===== src/rtl/clk_div_sched.sv =====
// Run-time controller for an even-ratio clock divider. div_out is a registered
// data signal of period 2*active_half; ratio and start/stop change only at period boundaries.
module clk_div_sched #(
  parameter int          CNT_W        = 8,
  parameter int unsigned DEFAULT_HALF = 1
) (
  input  logic             clk,
  input  logic             reset,
  input  logic             en,
  input  logic             cfg_valid,
  input  logic [CNT_W-1:0] cfg_half,
  output logic             cfg_ready,
  output logic             cfg_err,
  output logic             div_out,
  output logic             div_rise,
  output logic [CNT_W-1:0] active_half
);

  typedef enum logic [1:0] {
    ST_STOP = 2'd0,
    ST_HI   = 2'd1,
    ST_LO   = 2'd2
  } state_t;

  localparam logic [CNT_W-1:0] ONE       = CNT_W'(1);
  localparam logic [CNT_W-1:0] RST_HALF  = CNT_W'(DEFAULT_HALF);

  state_t           state_reg, state_next;
  logic [CNT_W-1:0] cnt_reg, cnt_next;
  logic [CNT_W-1:0] active_half_reg;
  logic [CNT_W-1:0] pend_half_reg;
  logic             pend_valid_reg;
  logic             div_out_reg, div_out_next;
  logic             div_rise_reg, div_rise_next;
  logic             cfg_err_reg;

  logic             phase_last;
  logic             apply_pend;
  logic             cfg_accept;

  // Phase length is always taken from the half latched at the last boundary.
  assign phase_last = (cnt_reg == (active_half_reg - ONE));
  assign cfg_accept = cfg_valid && !pend_valid_reg;

  always_ff @(posedge clk) begin
    if (reset) begin
      state_reg <= ST_STOP;
    end else begin
      state_reg <= state_next;
    end
  end

  always_comb begin
    state_next = state_reg;
    case (state_reg)
      ST_STOP: if (en)         state_next = ST_HI;
      ST_HI:   if (phase_last) state_next = ST_LO;
      ST_LO:   if (phase_last) state_next = en ? ST_HI : ST_STOP;
      default:                 state_next = ST_STOP;
    endcase
  end

  always_comb begin
    div_out_next  = (state_next == ST_HI);
    div_rise_next = (state_next == ST_HI) && (state_reg != ST_HI);
    // Stopping also consumes the pending half so the next start uses it.
    apply_pend    = pend_valid_reg &&
                    (div_rise_next || (state_reg == ST_LO && state_next == ST_STOP));
    if (state_reg == ST_STOP || phase_last) begin
      cnt_next = '0;
    end else begin
      cnt_next = cnt_reg + ONE;
    end
  end

  always_ff @(posedge clk) begin
    if (reset) begin
      cnt_reg         <= '0;
      active_half_reg <= RST_HALF;
      pend_half_reg   <= '0;
      pend_valid_reg  <= 1'b0;
      div_out_reg     <= 1'b0;
      div_rise_reg    <= 1'b0;
      cfg_err_reg     <= 1'b0;
    end else begin
      cnt_reg      <= cnt_next;
      div_out_reg  <= div_out_next;
      div_rise_reg <= div_rise_next;
      cfg_err_reg  <= cfg_accept && (cfg_half == '0);
      if (apply_pend) begin
        active_half_reg <= pend_half_reg;
        pend_valid_reg  <= 1'b0;
      end else if (cfg_accept && (cfg_half != '0)) begin
        pend_half_reg  <= cfg_half;
        pend_valid_reg <= 1'b1;
      end
    end
  end

  assign cfg_ready   = !pend_valid_reg;
  assign cfg_err     = cfg_err_reg;
  assign div_out     = div_out_reg;
  assign div_rise    = div_rise_reg;
  assign active_half = active_half_reg;

endmodule


===== config.mk =====
export PLATFORM = asap7
export DESIGN_NAME = clk_div_sched
export DESIGN_NICKNAME = d
export VERILOG_FILES = /design/src/rtl/clk_div_sched.sv
export SDC_FILE = /design/constraint.sdc
export NUM_CORES = 1
export LEC_CHECK = 0
export BUFFER_PORTS_ARGS = -buffer_cell BUFx2_ASAP7_75t_R
export CAP_MARGIN = 20
export CORE_UTILIZATION = 60
export CORNER = TC
export CTS_CLUSTER_DIAMETER = 40
export DETAILED_ROUTE_END_ITERATION = 12
export PLACE_DENSITY = 0.85
export REMOVE_ABC_BUFFERS = 1
export SLEW_MARGIN = 20
export SYNTH_ARGS = -nofsm -noshare
export SYNTH_HDL_FRONTEND = slang
export SYNTH_SLANG_ARGS = --single-unit
export TNS_END_PERCENT = 100

===== constraint.sdc =====
# times in ps, capacitances in fF
create_clock -name clk -period 601 [get_ports clk]
set_clock_uncertainty 20 [all_clocks]
set_input_delay 30.05 -clock clk [delete_from_list [all_inputs] [get_ports clk]]
set_output_delay 30.05 -clock clk [all_outputs]
set_load 0.5 [all_outputs]

==> results.sh, run 1 <==
export IMPL_cts_setup_buffers=0
export IMPL_clock_sinks=29
export IMPL_yosysWarnings=1
export IMPL_critical_path_top_delay_family="simple AND/OR/NAND/NOR gates"
export IMPL_path_max_fanout=9
export IMPL_dieArea_sq_um=62.2
export IMPL_place_inst=216
export IMPL_synth_most_common_cell="DFFHQNx1"
export IMPL_arrival_ps=393
export IMPL_port_buffers=23
export IMPL_avgSynthCellArea_sq_um=0.133
export IMPL_drc=0
export IMPL_crit_type="reg -> reg"
export IMPL_grt_usage=0.0764
export IMPL_finalSetupViolations=0
export IMPL_n_fill_cell=146
export IMPL_drtPass1Iterations=2
export IMPL_fin_setup_tns_ps=0
export IMPL_synth_flop_cell="DFFHQNx1"
export IMPL_viasPerCell=5.99
export IMPL_synth_cells=156
export IMPL_ys_seq_elements=29
export IMPL_netSwitchingFraction=0.286
export IMPL_max_cap_violations=0
export IMPL_dp_hpwl_microns=256
export IMPL_wire_per_inst_microns=1.43
export IMPL_io_pins=24
export IMPL_synth_top_cells_by_count="DFFHQNx1 (29), INVx1 (25), OA211x2 (15)"
export IMPL_ys_types=28
export IMPL_status="completed"
export IMPL_worst_setup_path_start_kind="register"
export IMPL_core_sq_um=33.1
export IMPL_grt_pass1_wl_microns=580
export IMPL_nets=204
export IMPL_critPathBufInv=0
export IMPL_peakVddDrop_mv=3.93
export IMPL_finalHoldViolCount=0
export IMPL_crit_required_ps=627
export IMPL_fin_area_sq_um=25.0
export IMPL_max_stage_delay_ps=76
export IMPL_finalCritPeriodShare=0.612
export IMPL_num_antenna_cells=0
export IMPL_cts_htree_levels=2
export IMPL_die_h_microns=7.88
export IMPL_grt_pass1_vias=1410
export IMPL_final_cell_count_no_fill=235
export IMPL_slew_viol_final=0
export IMPL_crit_slowest_cell="DFFHQNx1"
export IMPL_endpoint_kind="register"
export IMPL_place_area_sq_um=23.3
export IMPL_pwr_share_comb=0.259
export IMPL_die_width_microns=7.88
export IMPL_grt_setup_unrepaired="false"
export IMPL_start_util=0.628
export IMPL_cp_cell_sequence="AND4x2 > AND3x1 > XNOR2x1 > OR5x2 > NOR3x2 > NOR2x2 > OA211x2"
export IMPL_async_flop_share=0
export IMPL_synth_top_area_frac=0.407
export IMPL_power_uw=153
export IMPL_p_seq_frac=0.455
export IMPL_clock_latency_ps=51
export IMPL_netlist_area_sq_um=20.8
export IMPL_gr_total_overflow=0
export IMPL_timing_slew_headroom=0.624
export IMPL_cts_tree="built"
export IMPL_hold_class="in -> reg"
export IMPL_power_frac_clock=0.286
export IMPL_std_cell_rows=21
export IMPL_wl_microns=336
export IMPL_power_density_nw_per_um2=6110
export IMPL_p_switching_uw=43.7
export IMPL_drive_above_1_share=0.466
export IMPL_ant_nets=0
export IMPL_clock_path_buffers=2
export IMPL_worst_pin_slew_ps=120
export IMPL_synth_seq_area_share=0.407
export IMPL_root_buffer="BUFx2"
export IMPL_fmax_mhz=2720
export IMPL_gp_congestion=0.509
export IMPL_yosys_top_cells_area="DFFHQNx1 (41%), OA211x2 (8.4%), OR3x1 (5.5%)"
export IMPL_leakage_nw=22.5
export IMPL_synth_top_area_cell="DFFHQNx1"
export IMPL_area_growth_pct=20.1
export IMPL_drtIter0Drc=15
export IMPL_vias=1407
export IMPL_min_period_ps=368
export IMPL_clk_pin_slew_ps=28
export IMPL_cts_buffers=5
export IMPL_p_int_uw=109
export IMPL_grt_max_degree=21
==> final cells by class <==
type | count | area (sq um) | area share
tap | 42 | 1.22 | 0.0491
clock buffer | 8 | 0.846 | 0.0339
sequential | 29 | 8.46 | 0.339
inverter | 25 | 1.09 | 0.0438
timing repair buffer | 34 | 2.48 | 0.0993
multi-input combinational | 97 | 10.9 | 0.435
==> worst reg2reg max path: stages, from the launching register on <==
cell and delay (ps):
DFFHQNx1 76, AND4x2 54, AND3x1 32, XNOR2x1 12, OR5x2 70, NOR3x2 32, NOR2x2 28, OA211x2 40
==> repair_timing <==
action	4_1_cts	5_1_grt
endpoints found under the hold margin	12	0
hold buffers	11	0
resized for setup	0	0
==> cells by family (layout without fill, tap and decap cells) <==
family | count (synthesis) | count (layout) | share of synthesized area
and+or+nand+nor | 58 | 58 | 0.279
DFF | 29 | 29 | 0.407
buffers and inverters | 30 | 67 | 0.0702
xor gates and xnor gates | 13 | 13 | 0.103
AOI/OAI and AO/OA | 26 | 26 | 0.141
==> power groups by stage <==
stage                     clock network [mW]  logic [mW]  registers (mW)
after CTS                             0.0437      0.0395          0.0693
final                                 0.0437      0.0395          0.0694
after detailed placement                   0      0.0382          0.0718
after floorplan                            0      0.0317          0.0711
after global routing                  0.0456      0.0413          0.0698
after global placement                     0      0.0375          0.0716
==> cells in the final DEF, fill, tap and decap left out, types with 5 or more instances in the layout <==
| master | netlist | routed |
|---|---|---|
| AND2x2 | 6 | 6 |
| AND3x2 | 5 | 5 |
| BUFx2 | 5 | 40 |
| DFFHQNx1 | 29 | 29 |
| INVx1 | 25 | 25 |
| NAND2x1 | 12 | 12 |
| OA211x2 | 15 | 15 |
| OA21x2 | 5 | 5 |
| OR3x1 | 13 | 13 |
| XNOR2x2 | 5 | 5 |
==> stage by stage <==
step | util | hold WS, ps | setup WS [ps]
6_report | 0.755 | 4.44 | 233
5_1_grt | 0.755 | 2.79 | 226
4_1_cts | 0.755 | 3.97 | 233
3_5_place_dp | 0.705 | 35.5 | 238
3_3_place_gp | 0.705 | 34.5 | 245
2_1_floorplan | - | 12.8 | 257
==> final timing paths <==
kind | startpoint | end | slack [ps] | cells past startpoint
max | active_half[1] | active_half[2] | 233 | 7
min | reset | cnt_reg[6] | 4 | 3
max reg2reg | active_half[1] | active_half[2] | 233 | 7
min reg2reg | pend_valid_reg | cfg_err | 49 | 1
==> layer usage <==
| layer | up-vias | routed length, microns | GRT usage |
|---|---|---|---|
| M1 | 591 | - | - |
| M2 | 751 | 122 | 0.136 |
| M3 | 46 | 174 | 0.164 |
| M4 | 19 | 22 | 0.0410 |
| M5 | 0 | 16 | 0.0339 |
| M6 | 0 | 0 | 0 |
| M7 | - | 0 | 0 |
No activity file was read; power rests on OpenSTA's default activity.
==> run 2: changes to the inputs <==
- ABC_AREA: not set -> 1
- CORE_UTILIZATION: 60 -> 52
- PLACE_DENSITY: 0.85 -> 0.77
- clock period: 601 -> 310 ps (I/O delays scaled with it)
==> results.sh, run 2 <==
export IMPL_drive_above_1_share=0.444
export IMPL_worstRegToRegCells=11
export IMPL_start_util=0.550
export IMPL_root_buffer="BUFx2"
export IMPL_clock_path_buffers=2
export IMPL_cts_htree_levels=2
export IMPL_ys_types=29
export IMPL_worstHoldStart="reset"
export IMPL_gr_total_overflow=0
export IMPL_final_core_util=0.701
export IMPL_dieArea_sq_um=82.4
export IMPL_avgSynthCellArea_sq_um=0.130
export IMPL_grt_max_degree=17
export IMPL_area_growth_pct=27.5
export IMPL_peakVddDrop_mv=2.14
export IMPL_power_density_nw_per_um2=9440
export IMPL_hold_class="in -> reg"
export IMPL_std_cell_rows=25
export IMPL_min_period_ps=336
export IMPL_synth_top_cells_by_count="DFFHQNx1 (29), INVx1 (29), NAND2x1 (23)"
export IMPL_num_antenna_cells=0
export IMPL_multiInputGateArea_sq_um=15.4
export IMPL_worstHoldEndpoint="pend_valid_reg"
export IMPL_wl_m2_microns=154
export IMPL_fin_ws_ps=-26.0
export IMPL_cts_buffers=5
export IMPL_finalHoldViolCount=0
export IMPL_timing_slew_headroom=0.754
export IMPL_finalCritPeriodShare=1.08
export IMPL_final_cell_mix="BUFx2 (56), INVx1 (29), DFFHQNx1 (28)"
export IMPL_place_area_sq_um=30.0
export IMPL_vias=1791
export IMPL_clock_latency_ps=51
export IMPL_core_sq_um=47.4
export IMPL_final_common_cell="BUFx2"
export IMPL_ys_seq_elements=29
export IMPL_wl_m3_microns=243
export IMPL_worst_pin_slew_ps=78.6
export IMPL_arrival_ps=357
export IMPL_grtUsagem4=0.0336
export IMPL_yosys_top_cells_area="DFFHQNx1 (32%), AOI21x1 (9.9%), NAND2x1 (7.7%)"
export IMPL_port_buffers=23
export IMPL_grt_usage=0.0754
export IMPL_crit_required_ps=330
export IMPL_synth_cells=201
export IMPL_slew_viol_final=0
export IMPL_io_pins=24
export IMPL_n_fill_cell=234
export IMPL_leakage_nw=31.1
export IMPL_clock_sinks=29
export IMPL_m3_usage=0.167
export IMPL_rr_startpoint="active_half[1]"
export IMPL_synth_top_area_cell="DFFHQNx1"
export IMPL_synth_seq_area_share=0.325
export IMPL_die_width_microns=9.08
export IMPL_regArea_sq_um=8.47
export IMPL_crit_type="reg -> reg"
export IMPL_drtPass1Iterations=4
export IMPL_violations="negative setup slack"
export IMPL_grt_pass1_wl_microns=759
export IMPL_endpoint_kind="register"
export IMPL_r2r_end="active_half[1]"
export IMPL_grt_pass1_vias=1844
export IMPL_routed_wl_m4_microns=27
export IMPL_drc=0
export IMPL_grt_setup_unrepaired="true"
export IMPL_path_max_fanout=6
export IMPL_nets=287
export IMPL_finalSetupViolations=20
export IMPL_drtIter0Drc=7
export IMPL_gp_congestion=0.519
export IMPL_fin_area_sq_um=33.2
export IMPL_top_usage_layer="M3"
export IMPL_yosysWarnings=1
export IMPL_hold_depth=4
export IMPL_m2_usage=0.136
export IMPL_viasPerCell=5.51
export IMPL_status="finished with violations"
export IMPL_worst_setup_path_start_kind="register"
export IMPL_wire_per_inst_microns=1.36
export IMPL_netlist_area_sq_um=26.0
export IMPL_r2r_slack_ps=-26
export IMPL_dp_hpwl_microns=310
export IMPL_synth_top_area_frac=0.325
export IMPL_max_cap_violations=0
export IMPL_cts_tree="built"
export IMPL_clk_pin_slew_ps=31
export IMPL_wl_microns=443
export IMPL_fmax_mhz=2980
export IMPL_async_flop_share=0
export IMPL_ant_nets=0
export IMPL_die_h_microns=9.08
export IMPL_synth_flop_cell="DFFHQNx1"
run 2: cell count changes in the layout (fill, tap and decap cells not counted), sizes merged, moves of 11 or more:
cell / previous run / this run
BUF: 42 / 79
AOI21: 0 / 22
NAND2: 12 / 30
NOR2: 4 / 20
OA211: 15 / 1
OR3: 13 / 0
NAND3: 1 / 12
run 2: worst max path at each step:
stage | from | endpoint | slack, ps | depth (start not counted)
6_report | active_half[1] | active_half[1] | -26 | 11
3_3_place_gp | active_half[1] | pend_valid_reg | -21 | 9
2_1_floorplan | active_half[0] | pend_valid_reg | -70 | 9
5_1_grt | active_half[1] | active_half[1] | -36 | 10
4_1_cts | active_half[1] | active_half[1] | -22 | 11
3_5_place_dp | active_half[1] | pend_valid_reg | -27 | 9
run 2: timing repair:
action,4_1_cts,5_1_grt
hold endpoints to repair,20,0
resized for setup,2,3
cloned,1,0
endpoints found under the setup margin,20,20
hold buffers,28,0
pin swaps,6,5
setup buffers,2,0
run 2: area by class of cell:
type | instances | area share
multi-input combinational | 133 | 0.464
sequential | 29 | 0.255
timing repair buffer | 73 | 0.172
inverter | 33 | 0.0457
tap | 50 | 0.0439
clock buffer | 6 | 0.0171
clock inverter | 1 | 0.00219
run 2: cell families after synthesis:
group,count (synthesis),share of synthesized area
xor+xnor,6,0.0375
simple gates,84,0.362
buf+inv,40,0.0952
compound gates,42,0.181
flops,29,0.325
run 2: power by group:
group | total [mW] | internal, mW | switching [mW]
clock network | 0.0716 | 0.0312 | 0.0404
logic | 0.112 | 0.0490 | 0.0626
registers | 0.130 | 0.123 | 0.00756
total | 0.313 | 0.203 | 0.111
run 2: worst max-delay path: stages (launching register included):
cell and delay (ps):
DFFHQNx2 81, BUFx3 28, XOR2x2 32, NAND2x1 9, NAND2x1 13, OAI21x1 17, NOR2x2 15, NAND2x2 10
OAI21x1 34, BUFx3 36, NAND3x1 14, AOI21x1 13
run 2: layer usage:
metal | up-vias | part of all wire
M3 | 53 | 0.55
M6 | 0 | 0
M5 | 0 | 0.038
M1 | 780 | -
M4 | 21 | 0.061
M2 | 937 | 0.35
M7 | - | 0
run 2: metrics by stage:
step / hold WS (ps) / instances / setup TNS [ps] / power, mW / setup WS, ps
2_1_floorplan: -9.79 / 194 / -714 / 0.212 / -70.2
3_5_place_dp: 24.3 / 287 / -352 / 0.235 / -27.4
5_1_grt: 1.64 / 325 / -569 / 0.323 / -35.8
4_1_cts: 2.44 / 325 / -333 / 0.310 / -22.5
6_report: 3.80 / 325 / -359 / 0.313 / -26.0
3_3_place_gp: 23.9 / 287 / -277 / 0.234 / -21.4
